The PDK used here is ASAP7 with modified .lib files: the timing, capacitance and power values were changed, while the .lef, .gds and wire RC files are unchanged. All results below are for the modified .lib, and differ from what the original PDK gives.

## src/rtl/binarization_pkg.sv

```systemverilog
// Shared encodings for the image binarization datapath:
// threshold modes and the threshold scheduler FSM states.
package binarization_pkg;

  localparam logic [1:0] MODE_FIXED    = 2'd0;
  localparam logic [1:0] MODE_ADAPTIVE = 2'd1;
  localparam logic [1:0] MODE_HYST     = 2'd2;
  localparam logic [1:0] MODE_RSVD     = 2'd3;

  typedef enum logic [1:0] {
    ST_IDLE,
    ST_ACCUM,
    ST_CALC,
    ST_HOLD
  } thr_state_e;

endpackage

```

## src/rtl/binarization_mean_acc.sv

```systemverilog
// Window accumulator: sums 2**SAMPLE_LOG2 edge magnitudes
// and reports the mean once the window is full.
module binarization_mean_acc #(
  parameter int unsigned PIXEL_WIDTH = 8,
  parameter int unsigned SAMPLE_LOG2 = 8
) (
  input  logic                   clk,
  input  logic                   rst_n,
  input  logic                   clear,
  input  logic                   add,
  input  logic [PIXEL_WIDTH-1:0] magnitude,
  output logic                   done,
  output logic [PIXEL_WIDTH-1:0] mean
);

  localparam int unsigned SUM_W = PIXEL_WIDTH + SAMPLE_LOG2;
  localparam int unsigned CNT_W = SAMPLE_LOG2 + 1;
  localparam int unsigned WIN   = 1 << SAMPLE_LOG2;

  logic [SUM_W-1:0] sum_q;
  logic [CNT_W-1:0] cnt_q;
  logic [SUM_W-1:0] mag_ext;

  assign mag_ext = SUM_W'(magnitude);

  always_ff @(posedge clk or negedge rst_n) begin
    if (!rst_n) begin
      sum_q <= '0;
      cnt_q <= '0;
    end else if (clear) begin
      // a pixel on the restart cycle is sample 1 of the new window
      sum_q <= add ? mag_ext : '0;
      cnt_q <= add ? CNT_W'(1) : '0;
    end else if (add) begin
      sum_q <= sum_q + mag_ext;
      cnt_q <= cnt_q + CNT_W'(1);
    end
  end

  assign done = add && !clear
             && (cnt_q == CNT_W'(WIN - 1));
  assign mean = sum_q[SUM_W-1:SAMPLE_LOG2];

endmodule

```

## src/rtl/binarization_threshold_ctrl.sv

```systemverilog
// Frame-synchronous threshold scheduler: measures mean edge
// strength per frame and commits threshold/mode at frame starts.
module binarization_threshold_ctrl
  import binarization_pkg::*;
#(
  parameter int unsigned PIXEL_WIDTH       = 8,
  parameter int unsigned SAMPLE_LOG2       = 8,
  parameter int unsigned DEFAULT_THRESHOLD = 100,
  parameter int unsigned MIN_THR           = 16,
  parameter int unsigned MAX_THR           = 240
) (
  input  logic                   clk,
  input  logic                   rst_n,
  input  logic                   frame_start,
  input  logic [PIXEL_WIDTH-1:0] edge_magnitude,
  input  logic                   edge_valid,
  input  logic [PIXEL_WIDTH-1:0] cfg_threshold,
  input  logic [1:0]             cfg_mode,
  input  logic                   cfg_auto_en,
  input  logic [PIXEL_WIDTH-1:0] cfg_offset,
  output logic [PIXEL_WIDTH-1:0] threshold,
  output logic [1:0]             threshold_mode,
  output logic [PIXEL_WIDTH-1:0] auto_threshold,
  output logic                   stats_valid
);

  localparam int unsigned PW = PIXEL_WIDTH;

  thr_state_e state_q, state_d;

  logic          add;
  logic          done;
  logic [PW-1:0] mean;
  logic [PW:0]   t_sum;
  logic [PW:0]   t_clamp;

  assign add = edge_valid
            && (frame_start || state_q == ST_ACCUM);

  binarization_mean_acc #(
    .PIXEL_WIDTH (PIXEL_WIDTH),
    .SAMPLE_LOG2 (SAMPLE_LOG2)
  ) u_acc (
    .clk       (clk),
    .rst_n     (rst_n),
    .clear     (frame_start),
    .add       (add),
    .magnitude (edge_magnitude),
    .done      (done),
    .mean      (mean)
  );

  always_comb begin
    t_sum   = {1'b0, mean} + {1'b0, cfg_offset};
    t_clamp = t_sum;
    if (t_clamp > (PW+1)'(MAX_THR))
      t_clamp = (PW+1)'(MAX_THR);
    if (t_clamp < (PW+1)'(MIN_THR))
      t_clamp = (PW+1)'(MIN_THR);
  end

  always_ff @(posedge clk or negedge rst_n) begin
    if (!rst_n) state_q <= ST_IDLE;
    else        state_q <= state_d;
  end

  always_comb begin
    state_d = state_q;
    unique case (state_q)
      ST_IDLE:  state_d = ST_IDLE;
      ST_ACCUM: if (done) state_d = ST_CALC;
      ST_CALC:  state_d = ST_HOLD;
      ST_HOLD:  state_d = ST_HOLD;
      default:  state_d = ST_IDLE;
    endcase
    if (frame_start) state_d = ST_ACCUM;
  end

  always_ff @(posedge clk or negedge rst_n) begin
    if (!rst_n) begin
      threshold      <= PW'(DEFAULT_THRESHOLD);
      auto_threshold <= PW'(DEFAULT_THRESHOLD);
      threshold_mode <= MODE_FIXED;
      stats_valid    <= 1'b0;
    end else begin
      stats_valid <= (state_q == ST_CALC);
      if (state_q == ST_CALC)
        auto_threshold <= t_clamp[PW-1:0];
      // commit sees the pre-update auto value
      if (frame_start) begin
        threshold_mode <= (cfg_mode == MODE_RSVD)
                        ? MODE_FIXED : cfg_mode;
        threshold <= cfg_auto_en
                   ? auto_threshold : cfg_threshold;
      end
    end
  end

endmodule

```

## config.mk

```make
export PLATFORM = asap7
export DESIGN_NAME = binarization_threshold_ctrl
export DESIGN_NICKNAME = d
export VERILOG_FILES = /design/src/rtl/binarization_pkg.sv /design/src/rtl/binarization_mean_acc.sv /design/src/rtl/binarization_threshold_ctrl.sv
export SDC_FILE = /design/constraint.sdc
export NUM_CORES = 1
export LEC_CHECK = 0
export BUFFER_PORTS_ARGS = -buffer_cell BUFx2_ASAP7_75t_R
export CAP_MARGIN = 20
export CELL_PAD_IN_SITES_DETAIL_PLACEMENT = 1
export CELL_PAD_IN_SITES_GLOBAL_PLACEMENT = 2
export CORE_MARGIN = 3
export CORE_UTILIZATION = 39
export CORNER = WC
export DETAILED_ROUTE_END_ITERATION = 10
export GPL_ROUTABILITY_DRIVEN = 0
export PLACE_DENSITY = 0.83
export SLEW_MARGIN = 40
export SYNTH_ARGS = -nofsm -noshare
export SYNTH_HDL_FRONTEND = slang
export SYNTH_HIERARCHICAL = 1
export SYNTH_MINIMUM_KEEP_SIZE = 0
export SYNTH_SLANG_ARGS = --single-unit
export WC_NLDM_LIB_FILES = /design/modified/asap7sc7p5t_AO_RVT_SS_nldm_211120.lib /design/modified/asap7sc7p5t_INVBUF_RVT_SS_nldm_220122.lib /design/modified/asap7sc7p5t_OA_RVT_SS_nldm_211120.lib /design/modified/asap7sc7p5t_SIMPLE_RVT_SS_nldm_211120.lib /design/modified/asap7sc7p5t_SEQ_RVT_SS_nldm_220123.lib
```

## constraint.sdc

```tcl
# times in ps, capacitances in fF
create_clock -name clk -period 955 [get_ports clk]
set_input_delay 47.75 -clock clk [delete_from_list [all_inputs] [get_ports clk]]
set_output_delay 47.75 -clock clk [all_outputs]
set_load 2 [all_outputs]
```

## asap7_excerpts/config.mk

```make
# From asap7/config.mk (excerpt)
# The design's config.mk overrides what is set with ?=.
export DONT_USE_CELLS          = *x1p*_ASAP7* *xp*_ASAP7*
export DONT_USE_CELLS          += SDF* ICG*
export MIN_ROUTING_LAYER       ?= M2
export MIN_CLK_ROUTING_LAYER   ?= M4
export MAX_ROUTING_LAYER       ?= M7
```

## asap7_excerpts/tech.lef

```lef
# From asap7/lef/asap7_tech_1x_201209.lef (excerpt)
LAYER M2
  TYPE ROUTING ;
  DIRECTION HORIZONTAL ;
  WIDTH 0.018 ;
  PITCH 0.045 0.036 ;
END M2
LAYER M3
  TYPE ROUTING ;
  DIRECTION VERTICAL ;
  PITCH 0.036 ;
  WIDTH 0.018 ;
END M3
LAYER M4
  TYPE ROUTING ;
  DIRECTION HORIZONTAL ;
  PITCH 0.048 ;
  WIDTH 0.024 ;
END M4
LAYER M5
  TYPE ROUTING ;
  DIRECTION VERTICAL ;
  PITCH 0.048 ;
  WIDTH 0.024 ;
END M5
LAYER M6
  TYPE ROUTING ;
  DIRECTION HORIZONTAL ;
  PITCH 0.064 ;
  WIDTH 0.032 ;
END M6
LAYER M7
  TYPE ROUTING ;
  DIRECTION VERTICAL ;
  PITCH 0.064 ;
  WIDTH 0.032 ;
  TYPE ROUTING ;
  DIRECTION VERTICAL ;
END M7
# From asap7/lef/asap7sc7p5t_28_R_1x_220121a.lef (excerpt)
SITE asap7sc7p5t
  CLASS CORE ;
  SIZE 0.054 BY 0.270 ;
END asap7sc7p5t
```

## asap7_excerpts/setRC.tcl

```tcl
# From asap7/setRC.tcl (excerpt)
# kohm/um and fF/um, for estimates until the routed wires are extracted.
set_layer_rc -layer M2 -resistance 4.62311E-02 -capacitance 1.84542E-01
set_layer_rc -layer M3 -resistance 3.63251E-02 -capacitance 1.53955E-01
set_layer_rc -layer M4 -resistance 2.03083E-02 -capacitance 1.89434E-01
set_layer_rc -layer M5 -resistance 1.93005E-02 -capacitance 1.71593E-01
set_layer_rc -layer M6 -resistance 1.18619E-02 -capacitance 1.76146E-01
set_layer_rc -layer M7 -resistance 1.25311E-02 -capacitance 1.47030E-01
set_wire_rc -signal -resistance 3.23151E-02 -capacitance 1.73323E-01
set_wire_rc -clock -resistance 5.13971E-02 -capacitance 1.44549E-01
```

## asap7_excerpts/modified/cells.lib

```liberty
/* modified .lib: these are not the original PDK's values */
/* Excerpt of the modified library that the flow read. Cells: for some kinds of gate, the type with
   the most instances after synthesis (run 1). Some cells of the worst setup path after synthesis
   (run 1) are included. Delay tables are given for some arcs of that path, cut to the rows and
   columns near its slews and loads. Further tables are examples, with their first few index points
   only. Units and nominal conditions, the same in each file, are given once. Other cells,
   attributes and tables are omitted. */
/* /design/modified/asap7sc7p5t_AO_RVT_SS_nldm_211120.lib (modified) */
library (asap7sc7p5t_AO_RVT_SS_nldm_211120) {
  delay_model : table_lookup;
  capacitive_load_unit (1,ff);
  leakage_power_unit : "1pW";
  time_unit : "1ps";
  voltage_unit : "1V";
  nom_voltage : 0.63;
  lu_table_template (delay_template_7x7_x1) {
    variable_1 : input_net_transition;
    variable_2 : total_output_net_capacitance;
  }
  power_lut_template (power_template_7x7_x1) {
    variable_1 : input_transition_time;
    variable_2 : total_output_net_capacitance;
  }
  cell (AO21x1_ASAP7_75t_R) {
    area : 0.08748;
    leakage_power () {
      value : 1260.5;
    }
    pin (Y) {
      direction : output;
      function : "(A1 * A2) + (B)";
      timing () {
        related_pin : "A1";
        timing_sense : positive_unate;
        timing_type : combinational;
        cell_rise (delay_template_7x7_x1) {
          index_1 ("10, 20, 40, 80");
          index_2 ("0.72, 1.44");
          values ( \
            "42.0307, 50.5442", \
            "45.9882, 54.4461", \
            "53.085, 61.6489", \
            "63.6187, 72.2949" \
          );
        }
      }
      internal_power () {
        related_pin : "B";
        when : "(!A1 * !A2)";
        rise_power (power_template_7x7_x1) {
          index_1 ("5, 10");
          index_2 ("0.72, 1.44, 2.88");
          values ( \
            "0.100732, 0.104037, 0.106562", \
            "0.0978144, 0.101247, 0.104011" \
          );
        }
      }
    }
    pin (A1) {
      direction : input;
      capacitance : 0.596827;
      rise_capacitance : 0.596827;
      fall_capacitance : 0.58819;
    }
    pin (A2) {
      direction : input;
      capacitance : 0.612772;
      rise_capacitance : 0.612496;
      fall_capacitance : 0.612772;
    }
    pin (B) {
      direction : input;
      capacitance : 0.613804;
      rise_capacitance : 0.609396;
      fall_capacitance : 0.613804;
    }
  }
}
/* /design/modified/asap7sc7p5t_INVBUF_RVT_SS_nldm_220122.lib (modified) */
library (asap7sc7p5t_INVBUF_RVT_SS_nldm_211120) {
  lu_table_template (delay_template_7x7_x1) {
    variable_1 : input_net_transition;
    variable_2 : total_output_net_capacitance;
  }
  cell (BUFx2_ASAP7_75t_R) {
    area : 0.0729;
    leakage_power () {
      value : 1508.72;
    }
    pin (Y) {
      direction : output;
      function : "A";
    }
    pin (A) {
      direction : input;
      capacitance : 0.46598;
      rise_capacitance : 0.46598;
      fall_capacitance : 0.465865;
    }
  }
  cell (BUFx3_ASAP7_75t_R) {
    area : 0.08748;
    pin (Y) {
      direction : output;
      function : "A";
      timing () {
        related_pin : "A";
        timing_sense : positive_unate;
        timing_type : combinational;
        cell_rise (delay_template_7x7_x1) {
          index_1 ("10, 20, 40");
          index_2 ("2.88, 5.76, 11.52");
          values ( \
            "30.6724, 38.248, 52.5459", \
            "34.8911, 42.4562, 56.7492", \
            "42.5169, 50.048, 64.3308" \
          );
        }
      }
    }
    pin (A) {
      direction : input;
      capacitance : 0.54069;
      rise_capacitance : 0.540644;
      fall_capacitance : 0.54069;
    }
  }
  cell (INVx1_ASAP7_75t_R) {
    area : 0.04374;
    leakage_power () {
      value : 388.937;
    }
    pin (Y) {
      direction : output;
      function : "!A";
      timing () {
        related_pin : "A";
        timing_sense : negative_unate;
        timing_type : combinational;
        cell_fall (delay_template_7x7_x1) {
          index_1 ("20, 40, 80, 160");
          index_2 ("2.88, 5.76");
          values ( \
            "24.0161, 37.8371", \
            "31.605, 45.4138", \
            "43.5875, 60.7306", \
            "59.4915, 83.8255" \
          );
        }
      }
    }
    pin (A) {
      direction : input;
      capacitance : 0.630855;
      rise_capacitance : 0.630855;
      fall_capacitance : 0.630142;
    }
  }
}
/* /design/modified/asap7sc7p5t_OA_RVT_SS_nldm_211120.lib (modified) */
library (asap7sc7p5t_OA_RVT_SS_nldm_211120) {
  lu_table_template (delay_template_7x7_x1) {
    variable_1 : input_net_transition;
    variable_2 : total_output_net_capacitance;
  }
  cell (OA211x2_ASAP7_75t_R) {
    area : 0.11664;
    leakage_power () {
      value : 1571.3;
    }
    pin (Y) {
      direction : output;
      function : "(A1 * B * C) + (A2 * B * C)";
      timing () {
        related_pin : "A1";
        timing_sense : positive_unate;
        timing_type : combinational;
        cell_rise (delay_template_7x7_x1) {
          index_1 ("5, 10");
          index_2 ("1.44, 2.88, 5.76");
          values ( \
            "44.2657, 51.8993, 64.6775", \
            "45.889, 53.504, 66.2976" \
          );
        }
      }
    }
    pin (A1) {
      direction : input;
      capacitance : 0.511345;
      rise_capacitance : 0.508561;
      fall_capacitance : 0.511345;
    }
    pin (A2) {
      direction : input;
      capacitance : 0.543985;
      rise_capacitance : 0.543985;
      fall_capacitance : 0.543477;
    }
    pin (B) {
      direction : input;
      capacitance : 0.412384;
      rise_capacitance : 0.412384;
      fall_capacitance : 0.406727;
    }
    pin (C) {
      direction : input;
      capacitance : 0.423926;
      rise_capacitance : 0.423926;
      fall_capacitance : 0.416144;
    }
  }
}
/* /design/modified/asap7sc7p5t_SIMPLE_RVT_SS_nldm_211120.lib (modified) */
library (asap7sc7p5t_SIMPLE_RVT_SS_nldm_211120) {
  lu_table_template (delay_template_7x7_x1) {
    variable_1 : input_net_transition;
    variable_2 : total_output_net_capacitance;
  }
  power_lut_template (power_template_7x7_x1) {
    variable_1 : input_transition_time;
    variable_2 : total_output_net_capacitance;
  }
  cell (AND2x2_ASAP7_75t_R) {
    area : 0.08748;
    leakage_power () {
      value : 948.553;
    }
    pin (Y) {
      direction : output;
      function : "(A * B)";
      timing () {
        related_pin : "B";
        timing_sense : positive_unate;
        timing_type : combinational;
        cell_rise (delay_template_7x7_x1) {
          index_1 ("20, 40");
          index_2 ("1.44, 2.88, 5.76");
          values ( \
            "37.1345, 43.5377, 54.8547", \
            "44.2446, 50.6216, 61.9138" \
          );
        }
      }
    }
    pin (A) {
      direction : input;
      capacitance : 0.434071;
      rise_capacitance : 0.434071;
      fall_capacitance : 0.424039;
    }
    pin (B) {
      direction : input;
      capacitance : 0.475676;
      rise_capacitance : 0.475191;
      fall_capacitance : 0.475676;
    }
  }
  cell (MAJx2_ASAP7_75t_R) {
    area : 0.13122;
    leakage_power () {
      value : 1991.08;
    }
    pin (Y) {
      direction : output;
      function : "(A * B) + (A * C) + (B * C)";
      timing () {
        related_pin : "A";
        timing_sense : positive_unate;
        timing_type : combinational;
        cell_rise (delay_template_7x7_x1) {
          index_1 ("5, 10, 20");
          index_2 ("1.44, 2.88, 5.76");
          values ( \
            "30.7587, 36.4715, 46.3644", \
            "32.2383, 37.9352, 47.8402", \
            "35.3395, 41.0239, 50.9101" \
          );
        }
      }
    }
    pin (A) {
      direction : input;
      capacitance : 0.678174;
      rise_capacitance : 0.677825;
      fall_capacitance : 0.678174;
    }
    pin (B) {
      direction : input;
      capacitance : 1.2764;
      rise_capacitance : 1.26615;
      fall_capacitance : 1.2764;
    }
    pin (C) {
      direction : input;
      capacitance : 1.0768;
      rise_capacitance : 1.0768;
      fall_capacitance : 1.07472;
    }
  }
  cell (NAND2x1_ASAP7_75t_R) {
    area : 0.08748;
    leakage_power () {
      value : 611.94;
    }
    pin (Y) {
      direction : output;
      function : "(!A) + (!B)";
      timing () {
        related_pin : "A";
        timing_sense : negative_unate;
        timing_type : combinational;
        cell_rise (delay_template_7x7_x1) {
          index_1 ("5, 10, 20");
          index_2 ("0.72, 1.44");
          values ( \
            "16.4549, 21.6725", \
            "18.2623, 23.5247", \
            "22.1512, 27.3817" \
          );
        }
      }
    }
    pin (A) {
      direction : input;
      capacitance : 0.860156;
      rise_capacitance : 0.860156;
      fall_capacitance : 0.829951;
    }
    pin (B) {
      direction : input;
      capacitance : 0.859733;
      rise_capacitance : 0.859647;
      fall_capacitance : 0.859733;
    }
  }
  cell (NOR2x1_ASAP7_75t_R) {
    area : 0.08748;
    leakage_power () {
      value : 568.063;
    }
    pin (Y) {
      direction : output;
      function : "(!A * !B)";
      timing () {
        related_pin : "B";
        timing_sense : negative_unate;
        timing_type : combinational;
        cell_rise (delay_template_7x7_x1) {
          index_1 ("20, 40, 80, 160");
          index_2 ("1.44, 2.88");
          values ( \
            "23.3718, 33.6832", \
            "29.5481, 40.6563", \
            "37.1719, 52.2082", \
            "46.557, 66.595" \
          );
        }
      }
    }
    pin (A) {
      direction : input;
      capacitance : 0.921401;
      rise_capacitance : 0.89483;
      fall_capacitance : 0.921401;
    }
    pin (B) {
      direction : input;
      capacitance : 0.936541;
      rise_capacitance : 0.936541;
      fall_capacitance : 0.934852;
    }
  }
  cell (OR2x2_ASAP7_75t_R) {
    area : 0.08748;
    leakage_power () {
      value : 1612.38;
    }
    pin (Y) {
      direction : output;
      function : "(A) + (B)";
    }
    pin (A) {
      direction : input;
      capacitance : 0.600753;
      rise_capacitance : 0.590097;
      fall_capacitance : 0.600753;
    }
    pin (B) {
      direction : input;
      capacitance : 0.618263;
      rise_capacitance : 0.618263;
      fall_capacitance : 0.616985;
    }
  }
  cell (OR3x1_ASAP7_75t_R) {
    area : 0.08748;
    pin (Y) {
      direction : output;
      function : "(A) + (B) + (C)";
      timing () {
        related_pin : "C";
        timing_sense : positive_unate;
        timing_type : combinational;
        cell_fall (delay_template_7x7_x1) {
          index_1 ("40, 80");
          index_2 ("1.44, 2.88, 5.76");
          values ( \
            "59.3592, 68.9866, 85.5919", \
            "65.9031, 75.7648, 92.5303" \
          );
        }
      }
    }
    pin (A) {
      direction : input;
      capacitance : 0.697457;
      rise_capacitance : 0.697457;
      fall_capacitance : 0.696518;
    }
    pin (B) {
      direction : input;
      capacitance : 0.648847;
      rise_capacitance : 0.640472;
      fall_capacitance : 0.648847;
    }
    pin (C) {
      direction : input;
      capacitance : 0.649508;
      rise_capacitance : 0.638162;
      fall_capacitance : 0.649508;
    }
  }
  cell (TIEHIx1_ASAP7_75t_R) {
    area : 0.04374;
    leakage_power () {
      value : 0.451408;
    }
    pin (H) {
      direction : output;
      function : "1";
    }
  }
  cell (XNOR2x2_ASAP7_75t_R) {
    area : 0.16038;
    leakage_power () {
      value : 1377.58;
    }
    pin (Y) {
      direction : output;
      function : "(A * B) + (!A * !B)";
      timing () {
        related_pin : "A";
        timing_sense : positive_unate;
        timing_type : combinational;
        when : "B";
        cell_rise (delay_template_7x7_x1) {
          index_1 ("5, 10, 20");
          index_2 ("1.44, 2.88");
          values ( \
            "39.6379, 46.953", \
            "41.2829, 48.6006", \
            "44.525, 51.8294" \
          );
        }
      }
      internal_power () {
        related_pin : "B";
        when : "!A";
        rise_power (power_template_7x7_x1) {
          index_1 ("5, 10");
          index_2 ("1.44, 2.88");
          values ( \
            "0.618653, 0.62748", \
            "0.612992, 0.621633" \
          );
        }
      }
    }
    pin (A) {
      direction : input;
      capacitance : 1.11872;
      rise_capacitance : 1.11771;
      fall_capacitance : 1.11872;
    }
    pin (B) {
      direction : input;
      capacitance : 1.0649;
      rise_capacitance : 1.0649;
      fall_capacitance : 0.959324;
    }
  }
}
/* /design/modified/asap7sc7p5t_SEQ_RVT_SS_nldm_220123.lib (modified) */
library (asap7sc7p5t_SEQ_RVT_SS_nldm_220123) {
  lu_table_template (delay_template_7x7) {
    variable_1 : input_net_transition;
    variable_2 : total_output_net_capacitance;
  }
  power_lut_template (passive_power_template_7x1) {
    variable_1 : input_transition_time;
  }
  cell (DFFASRHQNx1_ASAP7_75t_R) {
    area : 0.37908;
    leakage_power () {
      value : 3163.47;
    }
    pin (QN) {
      direction : output;
      function : "IQN";
      timing () {
        related_pin : "CLK";
        timing_sense : non_unate;
        timing_type : rising_edge;
        cell_fall (delay_template_7x7) {
          index_1 ("5, 10");
          index_2 ("1.44, 2.88, 5.76");
          values ( \
            "122.887, 142.335, 170.488", \
            "125.426, 144.877, 173.012" \
          );
        }
      }
    }
    pin (CLK) {
      direction : input;
      capacitance : 0.546817;
      rise_capacitance : 0.546817;
      fall_capacitance : 0.546079;
      internal_power () {
        when : "(!D * !RESETN * !SETN * !QN)";
        rise_power (passive_power_template_7x1) {
          index_1 ("5, 10");
          values ( \
            "0.329015, 0.326579" \
          );
        }
      }
    }
    pin (D) {
      direction : input;
      capacitance : 0.665042;
      rise_capacitance : 0.665042;
      fall_capacitance : 0.657333;
    }
    pin (RESETN) {
      direction : input;
      capacitance : 0.887072;
      rise_capacitance : 0.887072;
      fall_capacitance : 0.883343;
    }
    pin (SETN) {
      direction : input;
      capacitance : 1.29328;
      rise_capacitance : 1.29328;
      fall_capacitance : 1.29263;
    }
    ff (IQN,IQNN) {
      clear : "!SETN";
      clocked_on : "CLK";
      next_state : "!D";
      preset : "!RESETN";
    }
  }
}
```

# results with the modified .lib
* The excerpt's cells in the synthesized netlist (run 1) *
instances and area
  cell type         count  area of all instances (µm²)
  INVx1             51     2.231
  DFFASRHQNx1       46     17.438
  AO21x1            27     2.362
  AND2x2            23     2.012
  BUFx2             20     1.458
  OA211x2           18     2.100
  NAND2x1           17     1.487
  OR2x2             17     1.487
  OR3x1             15     1.312
  XNOR2x2           14     2.245
  NOR2x1            11     0.962
  BUFx3             6      0.525
  MAJx2             5      0.656
  TIEHIx1           2      0.087
  other types (24)  118    15.528
  total             390    51.890

* Slew, load and delay along the worst setup path after synthesis (run 1) *
OpenSTA, ideal clock, no wires.

start of the path
  path type = reg2reg
  launch clock arrival = 0.0 ps

arcs
  cell type    arc        edges         input transition (ps)  output load (fF)  cell delay (ps)
  DFFASRHQNx1  CLK to QN  rise to fall  0.0                    2.03              128.4
  INVx1        A to Y     fall to rise  70.1                   1.22              30.8
  AO21x1       A2 to Y    rise to rise  36.9                   0.48              52.4
  AND2x2       B to Y     rise to rise  24.9                   0.54              34.9
  BUFx3        A to Y     rise to rise  14.2                   6.48              41.8
  INVx1        A to Y     rise to fall  41.5                   5.66              45.5
  OR3x1        C to Y     fall to fall  60.7                   2.63              70.8
  OR4x1        D to Y     fall to fall  41.6                   3.23              87.3
  OR3x1        C to Y     fall to fall  51.9                   2.53              68.6
  NOR2x1       B to Y     fall to rise  40.8                   1.56              30.6
  AND3x1       C to Y     rise to rise  42.0                   1.11              50.5
  AO21x1       A1 to Y    rise to rise  30.0                   0.48              46.6
  AND2x2       B to Y     rise to rise  24.0                   0.67              35.1

at the end point
  arrival time = 723.4 ps
  required time = 907.2 ps
  setup slack = 183.8 ps

# results with the modified .lib
==> results.md, run 1 <==
* Status: completed
* DP Worst Slack at 151 ps
* Row count at 41
* Fillers at 861
* Layout Nets at between 500 and 600
* Final Cycle Share at 83.8%
* Inserted Clock Buffers at 5
* Min Tclk post-route at 800 ps
* Max Root-Sink Buffers at 2
* Vias per cell at 6.60
* Worst hold-check path type: input pin to asynchronous set/reset pin
* Drt wl/cell at 1.99 µm
* Max Clk Rate at 1.25 GHz
* CTS H-Tree Depth at 2
* Initial Utilization at 40.8%
* Vias post-DR at around 3.7k
* Die Area at 307 µm²
* Max cap viols at 0
* Final setup skew at 7.05 ps
* TritonCTS clock tree: done
* Crit Path Class: register to register
* Worst-path clk slew at 55 ps
* Sw frac at 28.5%
* Share of power burned in registers at about 39%
* Min Hold Slack at 9.41 ps
* Global Route Usage Sum at 4.41%
* RSZ-0062 raised after global routing: false
* Synth Area per Inst at 0.133 µm²
* Vias in the first global route at roughly 3.5k
* Die Y-Extent at 17.5 µm
* 1st-pass router iterations at 4
* Setup TNS at 0 ps
* CP Max Fanout at 17
* Crit path cell chain: INVx1, AO21x1, AND2x2, INVx1, OR3x1, OR4x1, OR3x1, NOR2x1, AND3x1, AO21x1, AND2x2
* Layout cell share with drive strength beyond 1 at 39.3%
* Iter 0 DRT Violations at 58
* Max VDD drop at 839 µV
* Number of gates resized after cts at 0
* Number of remaining DRC errors at 0
* CP Capture Type: register
* Slew Viols, Final at 0
* CP max stage delay at 155 ps
* Insertion delay to the later sink of the worst-skew pair at 100 ps
* Final setup violation count at 0
* IO buf count at 49
* Area delta synth->final at 16.5%
* Int Pwr at 102 µW
* Syn. warnings at 33
* HPWL after DPL at 862 µm
* CTS root buffer: BUFx4
* Unique masters post-synth at 38
* Worst setup margin at 155 ps
* Synth Instances at 390
* Ant. Diodes at 0
* Final hold vios at 0
* Number of synthesized register bits at 46
* Placeable Area at between 100 and 150 µm²
* Slowest CP cell: DFFASRHQNx1
* Routed WL at 1110 µm
* Global route overflow at 0
* Switching power at 40.9 µW
* Largest net degree at the start of global routing at 36
* Pwr Density at 2380 nW/µm²
* Cell Area, Synth at 51.9 µm²
* Post-route ant nets at 0
* Clock Power Share at 30.8%
* # IOs at 50
* Gate power share at 30.6%
* Pleak at around 420 nW
* Req. time, crit path at approximately 1000 ps
* Clk sinks at 46
* Global-route wire length before repair at about 1800 µm
* Die W at 17.5 µm
* Max transition margin at about half
* Worst-margin pin slew at 162 ps
* Critical path arrival at between 800 and 900 ps
* Startpoint Class: register
* Post-synthesis sequential area ratio at 33.6%
==> metal layers <==
metal / global-route usage [%] / vias up / routed length [µm]
M4: 1.34 / 27 / 65
M6: 0 / 0 / 0
M2: 10.5 / 2086 / 495
M7: 0 / - / 0
M5: 1.33 / 0 / 43
M1: - / 1449 / -
M3: 8.28 / 122 / 509
==> cell type report <==
| type | instances | area, µm² | share of cell area [%] |
|---|---|---|---|
| flip-flops and latches | 46 | 17.4 | 28.8 |
| tie cells | 46 | 2.01 | 3.33 |
| well taps | 82 | 2.39 | 3.96 |
| multi-input cells | 262 | 29.8 | 49.3 |
| inverters | 52 | 2.30 | 3.81 |
| repair buffers | 62 | 4.90 | 8.10 |
| clock buffers | 8 | 1.59 | 2.63 |
==> state kept, by name, indices dropped and copies added (netlist names) <==
name / cells
state_q: 2
threshold_mode: 2
auto_threshold: 8
threshold: 8
u_acc/cnt_q: 9
u_acc/sum_q: 16
stats_valid: 1
==> cell usage after synthesis, drive strengths merged <==
| master | n | area [µm²] |
|---|---|---|
| MAJ | 5 | 0.656 |
| AO31 | 3 | 0.700 |
| OR2 | 17 | 1.49 |
| TIEHI | 2 | 0.0875 |
| OAI21 | 18 | 2.10 |
| OR4 | 2 | 0.204 |
| OA211 | 18 | 2.10 |
| FA | 2 | 0.408 |
| NAND3 | 1 | 0.160 |
| AO21 | 31 | 2.77 |
| AND4 | 3 | 0.306 |
| XNOR2 | 14 | 2.25 |
| OR3 | 15 | 1.31 |
| AO32 | 6 | 0.700 |
| AOI21 | 2 | 0.233 |
| AO22 | 7 | 0.919 |
| OR5 | 1 | 0.117 |
| AOI211 | 4 | 0.700 |
| NAND2 | 17 | 1.49 |
| OA22 | 2 | 0.292 |
| NOR2 | 11 | 0.962 |
| OA21 | 10 | 1.02 |
| INV | 52 | 2.30 |
| AOI22 | 3 | 0.437 |
| AND3 | 20 | 1.75 |
| AND2 | 23 | 2.01 |
| XOR2 | 12 | 1.92 |
| AO211 | 6 | 1.40 |
| OA222 | 2 | 0.350 |
| NOR3 | 3 | 0.481 |
| DFFASRHQN | 46 | 17.4 |
| BUF | 28 | 2.25 |
| AO221 | 4 | 0.583 |
==> metrics by stage <==
step / instance area [µm²] / total power [mW] / utilization [%] / instances
floorplan: 53.8 / 0.0937 / - / 434
global route: 60.4 / 0.148 / 47.5 / 558
detailed placement: 57.9 / 0.100 / 45.5 / 541
CTS: 60.0 / 0.144 / 47.1 / 556
finish: 60.4 / 0.144 / 47.5 / 558
global placement: 57.9 / 0.100 / 45.5 / 541
==> final timing paths <==
kind | slack [ps] | depth (start not counted) | start | to
min | 9 | 4 | rst_n | u_acc/cnt_q[5]
min reg2reg | 114 | 1 | threshold_mode[1] | threshold_mode[1]
max reg2reg | 155 | 11 | state_q[0] | state_q[1]
max in group asynchronous | 837 | 5 | rst_n | u_acc/sum_q[12]
max | 155 | 11 | state_q[0] | state_q[1]
min in group clk | 11 | 5 | cfg_mode[1] | threshold_mode[1]
==> cells in the final DEF (no fill, tap or decap), types with 5 or more instances in the layout <==
cell / instances
BUFx4: 6
NAND2x1: 17
BUFx2: 55
OA21x2: 10
OA211x2: 18
DFFASRHQNx1: 46
AND2x2: 23
TIEHIx1: 46
XNOR2x2: 14
NOR2x1: 11
AO21x1: 27
OR2x2: 17
MAJx2: 5
XOR2x2: 12
OAI21x1: 18
AO32x1: 6
AO22x1: 7
INVx1: 51
OR3x1: 15
AO211x2: 6
AND3x1: 20
==> worst max-delay path: cells and delay by family (launching register included) <==
kind | cells | cell delay (ps)
AOI/OAI and AO/OA | 2 | 102
buffers and inverters | 2 | 71
DFF | 1 | 155
and+or+nand+nor | 7 | 441
==> logic make-up after synthesis <==
| family | Yosys count | share of synthesized area, % |
|---|---|---|
| AO/OA/AOI/OAI | 116 | 27.6 |
| other | 2 | 0.169 |
| AND/OR/NAND/NOR | 113 | 19.8 |
| buffers and inverters | 80 | 8.77 |
| XOR/XNOR | 26 | 8.04 |
| flip-flops | 46 | 33.6 |
| adder cells (fa/ha/maj) | 7 | 2.05 |
==> power groups by stage <==
| stage | registers (mW) | clock network (mW) | logic (mW) |
|---|---|---|---|
| final | 0.0555 | 0.0442 | 0.0439 |
| after global routing | 0.0557 | 0.0463 | 0.0461 |
| after CTS | 0.0555 | 0.0451 | 0.0438 |
| after detailed placement | 0.0571 | 0 | 0.0432 |
| after global placement | 0.0571 | 0 | 0.0429 |
| after floorplan | 0.0568 | 0 | 0.0368 |
==> what timing repair did <==
action,CTS,global route
endpoints found under the setup margin,0,0
endpoints found under the hold margin,13,0
setup buffers,0,0
hold buffers,7,0
Note: power is estimated with default switching activity, not from simulation.
==> inputs of run 2 (changes only) <==
==> constraint.sdc (replaced) <==
# times in ps, capacitances in fF
create_clock -name clk -period 745 [get_ports clk]
set_input_delay 37.25 -clock clk [delete_from_list [all_inputs] [get_ports clk]]
set_output_delay 37.25 -clock clk [all_outputs]
set_load 2 [all_outputs]
# results with the modified .lib
==> results.md, run 2 (same netlist as run 1, synthesis figures left out) <==
* Status: completed (unchanged)
* Drt wl/cell at 1.98 µm (was 1.99 µm)
* Vias post-DR at 3,701 (was 3,684)
* Global Route Usage Sum at 4.52% (was 4.41%)
* Slew Viols, Final at 0 (unchanged)
* Req. time, crit path at 810 ps (was 1029 ps)
* Reg area at 17.4 µm² (unchanged)
* Vias per cell at 6.46 (was 6.60)
* Largest net degree at the start of global routing at 27 (was 36)
* Number of remaining DRC errors at 0 (unchanged)
* Buf/Inv on CP at 2 (unchanged)
* Max transition margin at 51.7% (was 49.5%)
* Most common cell after layout, fill and taps aside: BUFx2 (unchanged)
* Reg2reg path depth at 9 (was 11)
* CTS root buffer: BUFx4 (unchanged)
* TritonCTS clock tree: done (unchanged)
* Row count at 41 (unchanged)
* M4 routed WL at 64 µm (was 65 µm)
* # IOs at 50 (unchanged)
* Max Root-Sink Buffers at 2 (unchanged)
* M3 routed WL at 519 µm (was 509 µm)
* CP top delay family: compound AO/OA/AOI/OAI gates (was simple AND/OR/NAND/NOR gates)
* Top Registers: u_acc/sum_q x16, u_acc/cnt_q x9 (unchanged)
* Largest register FFs at 16 (unchanged)
* Vias in the first global route at 3,543 (was 3,502)
* Max VDD drop at 1030 µV (was 839 µV)
* CP max stage delay at 145 ps (was 155 ps)
* Worst hold-check path type: input pin to register (was input pin to asynchronous set/reset pin)
* HPWL after DPL at 882 µm (was 862 µm)
* Final Cycle Share at 97.3% (was 83.8%)
* Pwr Density at 2700 nW/µm² (was 2380 nW/µm²)
* Pleak at 429 nW (was 423 nW)
* DP Area at 59.0 µm² (was 57.9 µm²)
* Worst-path clk slew at 57 ps (was 55 ps)
* Worst-margin pin slew at 155 ps (was 162 ps)
* Die Area at 307 µm² (unchanged)
* Max Clk Rate at 1.38 GHz (was 1.25 GHz)
* Top register by number of flip-flops: u_acc/sum_q (unchanged)
* Critical path arrival at 790 ps (was 874 ps)
* CTS H-Tree Depth at 2 (unchanged)
* Top cell by count, worst path: INVx1
* CP Capture Type: register (unchanged)
* Layout cell share with drive strength beyond 1 at 41.8% (was 39.3%)
* Multi-input logic area at 29.9 µm² (was 29.8 µm²)
* IO buf count at 49 (unchanged)
* Global route overflow at 0 (unchanged)
* R2R Setup Slk at 20 ps (was 155 ps)
* Slowest CP cell: DFFASRHQNx1 (unchanged)
* Final Power at 164 µW (was 144 µW)
* Finished Core Util at 47.7% (was 47.5%)
* Clk sinks at 46 (unchanged)
* Crit path cell chain: INVx1, INVx1, FAx1, AO21x1, AOI211x1, OA211x2, NAND3x1, AND4x1, AO211x2 (was INVx1, AO21x1, AND2x2, INVx1, OR3x1, OR4x1, OR3x1, NOR2x1, AND3x1, AO21x1, AND2x2)
* Global-route wire length before repair at 1810 µm (was 1770 µm)
* Insertion delay to the later sink of the worst-skew pair at 102 ps (was 100 ps)
* Min Tclk post-route at 725 ps (was 800 ps)
* Area delta synth->final at 17.2% (was 16.5%)
* Final hold vios at 0 (unchanged)
* Max cap viols at 0 (unchanged)
* Hold-critical path depth at 3
* Die Y-Extent at 17.5 µm (unchanged)
* Highest Signal Layer: M5 (unchanged)
* Die W at 17.5 µm (unchanged)
* Routed WL at 1140 µm (was 1110 µm)
* Commonest cells after routing, fill and taps aside: 58 x BUFx2, 49 x INVx1, 46 x DFFASRHQNx1, 46 x TIEHIx1, 27 x AO21x1 (was 55 x BUFx2, 51 x INVx1, 46 x DFFASRHQNx1, 46 x TIEHIx1, 27 x AO21x1)
* Final setup skew at 8.01 ps (was 7.05 ps)
* Post-route ant nets at 0 (unchanged)
* Ant. Diodes at 0 (unchanged)
* Final setup violation count at 0 (unchanged)
* CP Max Fanout at 5 (was 17)
* Critical path depth in cells at 9 (was 11)
* Fillers at 884 (was 861)
* Wire length on M2 at 511 µm (was 495 µm)
* Inserted Clock Buffers at 5 (unchanged)
* Placeable Area at 127 µm² (unchanged)
* Crit Path Class: register to register (unchanged)
* 1st-pass router iterations at 4 (unchanged)
* Startpoint Class: register (unchanged)
* Fin area at 60.8 µm² (was 60.4 µm²)
* Iter 0 DRT Violations at 108 (was 58)
* Layout Nets at 523 (was 508)
* Initial Utilization at 40.8% (unchanged)
-- run 2: cell count changes in the layout (fill, tap and decap cells not counted), sizes merged --
cell	change
INV	+3
BUF	+12
-- run 2: final timing paths --
path                                   start           endpoint
setup / recovery              u_acc/sum_q[9]  auto_threshold[1]
hold / removal             edge_magnitude[1]     u_acc/sum_q[1]
setup reg to reg              u_acc/sum_q[9]  auto_threshold[1]
hold reg to reg                 threshold[0]       threshold[0]
max in group asynchronous              rst_n       threshold[5]
min in group asynchronous              rst_n       threshold[3]
-- run 2: final cells by class --
type / instances / area share (%)
clock buffer: 5 / 0.839
clock inverter: 3 / 0.480
inverter: 52 / 3.84
multi-input combinational: 262 / 49.1
sequential: 46 / 28.7
tap: 82 / 3.93
tie: 46 / 3.31
timing repair buffer: 77 / 9.78
-- run 2: timing repair --
action | CTS | global route
setup buffers | 0 | 1
endpoints found under the setup margin | 1 | 2
hold endpoints to repair | 27 | 1
hold buffers | 10 | 1
pin swaps | 0 | 1
-- run 2: per-layer routing --
| layer | GRT usage [%] | vias to the layer above |
|---|---|---|
| M6 | 0 | 0 |
| M1 | - | 1479 |
| M2 | 10.8 | 2077 |
| M3 | 8.51 | 122 |
| M5 | 1.34 | 0 |
| M4 | 1.36 | 23 |
| M7 | 0 | - |
-- run 2: power breakdown --
group / switching, mW / internal [mW] / total (mW)
registers: 0.00300 / 0.0679 / 0.0709
logic: 0.0268 / 0.0302 / 0.0573
clock network: 0.0244 / 0.0112 / 0.0357
-- run 2: worst register-to-register path, stage delays in order (launching register included) --
cell	delay (ps)
DFFASRHQNx1	145
INVx1	41
INVx1	32
FAx1	69
AO21x1	81
AOI211x1	59
OA211x2	74
NAND3x1	51
AND4x1	68
AO211x2	68
-- run 2: through the flow --
stage               hold slack, ps  setup WS (ps)  TNS (ps)  cells
finish                        6.36           20.1         0    573
detailed placement            61.2           6.57         0    553
floorplan                    -21.4          -10.1     -19.5    434
global placement              60.6           20.1         0    553
global route                 0.437          -1.15     -1.15    573
CTS                          0.221           13.2         0    571
==> inputs of run 3 (changes only) <==
--- a/config.mk
+++ b/config.mk
@@ -5,16 +5,16 @@
 export SDC_FILE = /design/constraint.sdc
 export NUM_CORES = 1
 export LEC_CHECK = 0
-export BUFFER_PORTS_ARGS = -buffer_cell BUFx2_ASAP7_75t_R
 export CAP_MARGIN = 20
 export CELL_PAD_IN_SITES_DETAIL_PLACEMENT = 1
 export CELL_PAD_IN_SITES_GLOBAL_PLACEMENT = 2
 export CORE_MARGIN = 3
-export CORE_UTILIZATION = 39
+export CORE_UTILIZATION = 40
 export CORNER = WC
 export DETAILED_ROUTE_END_ITERATION = 10
+export DONT_BUFFER_PORTS = 1
 export GPL_ROUTABILITY_DRIVEN = 0
-export PLACE_DENSITY = 0.83
+export PLACE_DENSITY = 0.8
 export SLEW_MARGIN = 40
 export SYNTH_ARGS = -nofsm -noshare
 export SYNTH_HDL_FRONTEND = slang
# results with the modified .lib
==> results.md, run 3 (same netlist as run 1, synthesis figures left out) <==
* Startpoint Class: register (unchanged)
* CP Max Fanout at 5 (unchanged)
* Number of remaining DRC errors at 0 (unchanged)
* Fillers at 849 (was 884)
* Top register by number of flip-flops: u_acc/sum_q (unchanged)
* Iter 0 DRT Violations at 64 (was 108)
* TritonCTS clock tree: done (unchanged)
* Critical path arrival at 811 ps (was 790 ps)
* Max cap viols at 0 (unchanged)
* Placeable Area at 126 µm² (was 127 µm²)
* Slew Viols, Final at 0 (unchanged)
* Pwr Density at 2900 nW/µm² (was 2700 nW/µm²)
* Worst hold-check path type: input pin to register (unchanged)
* Largest register FFs at 16 (unchanged)
* CTS root buffer: BUFx4 (unchanged)
* DP Area at 55.3 µm² (was 59.0 µm²)
* Layout Nets at 488 (was 523)
* CP Capture Type: register (unchanged)
* Die Area at 302 µm² (was 307 µm²)
* Vias per cell at 6.79 (was 6.46)
* Status: completed (unchanged)
* Worst-margin pin slew at 151 ps (was 155 ps)
* CTS H-Tree Depth at 2 (unchanged)
* Global-route wire length before repair at 1790 µm (was 1810 µm)
* Vias in the first global route at 3,473 (was 3,543)
* Placed cells at 503 (was 553)
* Max transition margin at 53.0% (was 51.7%)
* Non-Filler Instances at 537 (was 573)
* Layout cell share with drive strength beyond 1 at 37.1% (was 41.8%)
* Inserted Clock Buffers at 5 (unchanged)
* IO buf count at 0 (was 49)
* Worst-path clk slew at 53 ps (was 57 ps)
* Die Y-Extent at 17.4 µm (was 17.5 µm)
* Post-route ant nets at 0 (unchanged)
* Insertion delay to the later sink of the worst-skew pair at 101 ps (was 102 ps)
* Final setup skew at 7.98 ps (was 8.01 ps)
* Initial Utilization at 41.3% (was 40.8%)
* Drt wl/cell at 2.12 µm (was 1.98 µm)
* Routed WL at 1140 µm (about the same)
* Max Clk Rate at 1.40 GHz (was 1.38 GHz)
* Most common cell after layout, fill and taps aside: INVx1 (was BUFx2)
* Row count at 41 (unchanged)
* Largest net degree at the start of global routing at 47 (was 27)
* Clk sinks at 46 (unchanged)
* Setup TNS at 0 ps (unchanged)
* Global Route Usage Sum at 4.59% (was 4.52%)
* Max Root-Sink Buffers at 2 (unchanged)
* Vias post-DR at 3,644 (was 3,701)
* RSZ-0062 raised after global routing: false
* Commonest cells after routing, fill and taps aside: 49 x INVx1, 46 x DFFASRHQNx1, 46 x TIEHIx1 (was 58 x BUFx2, 49 x INVx1, 46 x DFFASRHQNx1, 46 x TIEHIx1, 27 x AO21x1)
* # IOs at 50 (unchanged)
* 1st-pass router iterations at 4 (unchanged)
* Req. time, crit path at 840 ps (was 810 ps)
* Fin area at 58.7 µm² (was 60.8 µm²)
* Max VDD drop at 966 µV (was 1030 µV)
* Top Registers: u_acc/sum_q x16, u_acc/cnt_q x9 (unchanged)
* Global route overflow at 0 (unchanged)
* HPWL after DPL at 854 µm (was 882 µm)
* Crit Path Class: register to register (unchanged)
* Die W at 17.4 µm (was 17.5 µm)
* Final Power at 170 µW (was 164 µW)
* Final setup violation count at 0 (unchanged)
* Ant. Diodes at 0 (unchanged)
* Final hold vios at 0 (unchanged)
* Pleak at 408 nW (was 429 nW)
* Area delta synth->final at 13.1% (was 17.2%)
* Final Cycle Share at 96.1% (was 97.3%)
* Min Tclk post-route at 716 ps (was 725 ps)
==> run 3: cell count changes in the layout (fill, tap and decap cells not counted), sizes merged <==
cell / delta
BUF: -33
INV: -3
==> run 3: layout make-up <==
cell class	count	area [µm²]	area share, %
Tap cell	82	2.39	4.07
Clock buffer	7	1.15	1.96
Sequential cell	46	17.4	29.7
Timing Repair Buffer	42	3.48	5.94
Tie cell	46	2.01	3.43
Multi-Input combinational cell	262	29.9	50.9
Inverter	52	2.33	3.98
==> run 3: per-stage QoR <==
step | setup slack [ps] | utilization [%] | hold WS [ps]
2_1_floorplan | -10.1 | - | -21.4
3_3_place_gp | 21.3 | 44.1 | -0.113
3_5_place_dp | 8.30 | 44.1 | -0.867
4_1_cts | 1.15 | 46.7 | 0.381
5_1_grt | 1.02 | 46.7 | 0.824
6_report | 29.3 | 46.7 | 4.47
==> run 3: worst max-delay path: stages, from the launching register on <==
cell	delay, ps
DFFASRHQNx1	153
INVx2	45
NAND2x2	23
FAx1	60
AO21x1	80
AOI211x1	59
OR2x2	53
AO221x1	92
OA211x2	66
AO221x1	80
==> run 3: path summary, 6_finish.rpt <==
| kind | start | to | slack [ps] | depth (start not counted) |
|---|---|---|---|---|
| setup / recovery | u_acc/sum_q[8] | auto_threshold[3] | 29 | 9 |
| hold / removal | edge_magnitude[4] | u_acc/sum_q[4] | 4 | 3 |
| setup reg to reg | u_acc/sum_q[8] | auto_threshold[3] | 29 | 9 |
| hold reg to reg | u_acc/cnt_q[1] | u_acc/cnt_q[1] | 141 | 2 |
| max in group asynchronous | rst_n | auto_threshold[5] | 616 | 4 |
| min in group asynchronous | rst_n | u_acc/sum_q[5] | 12 | 4 |
==> run 3: repair_timing <==
item	in CTS	in global routing
hold endpoints to repair	66	0
endpoints found under the setup margin	0	3
setup buffers	0	0
hold buffers	27	0
==> run 3: power breakdown <==
group | switching [mW] | internal (mW) | total [mW]
clock | 0.0221 | 0.0235 | 0.0457
sequential | 0.00305 | 0.0679 | 0.0710
combinational | 0.0243 | 0.0291 | 0.0537
total | 0.0495 | 0.121 | 0.170
==> run 3: per-layer routing <==
layer	up-vias	GRT usage, %	wire (µm)
M1	1408	-	-
M2	2045	10.4	471
M3	153	8.36	512
M4	38	1.67	84
M5	0	2.06	68
M6	0	0	0
M7	-	0	0
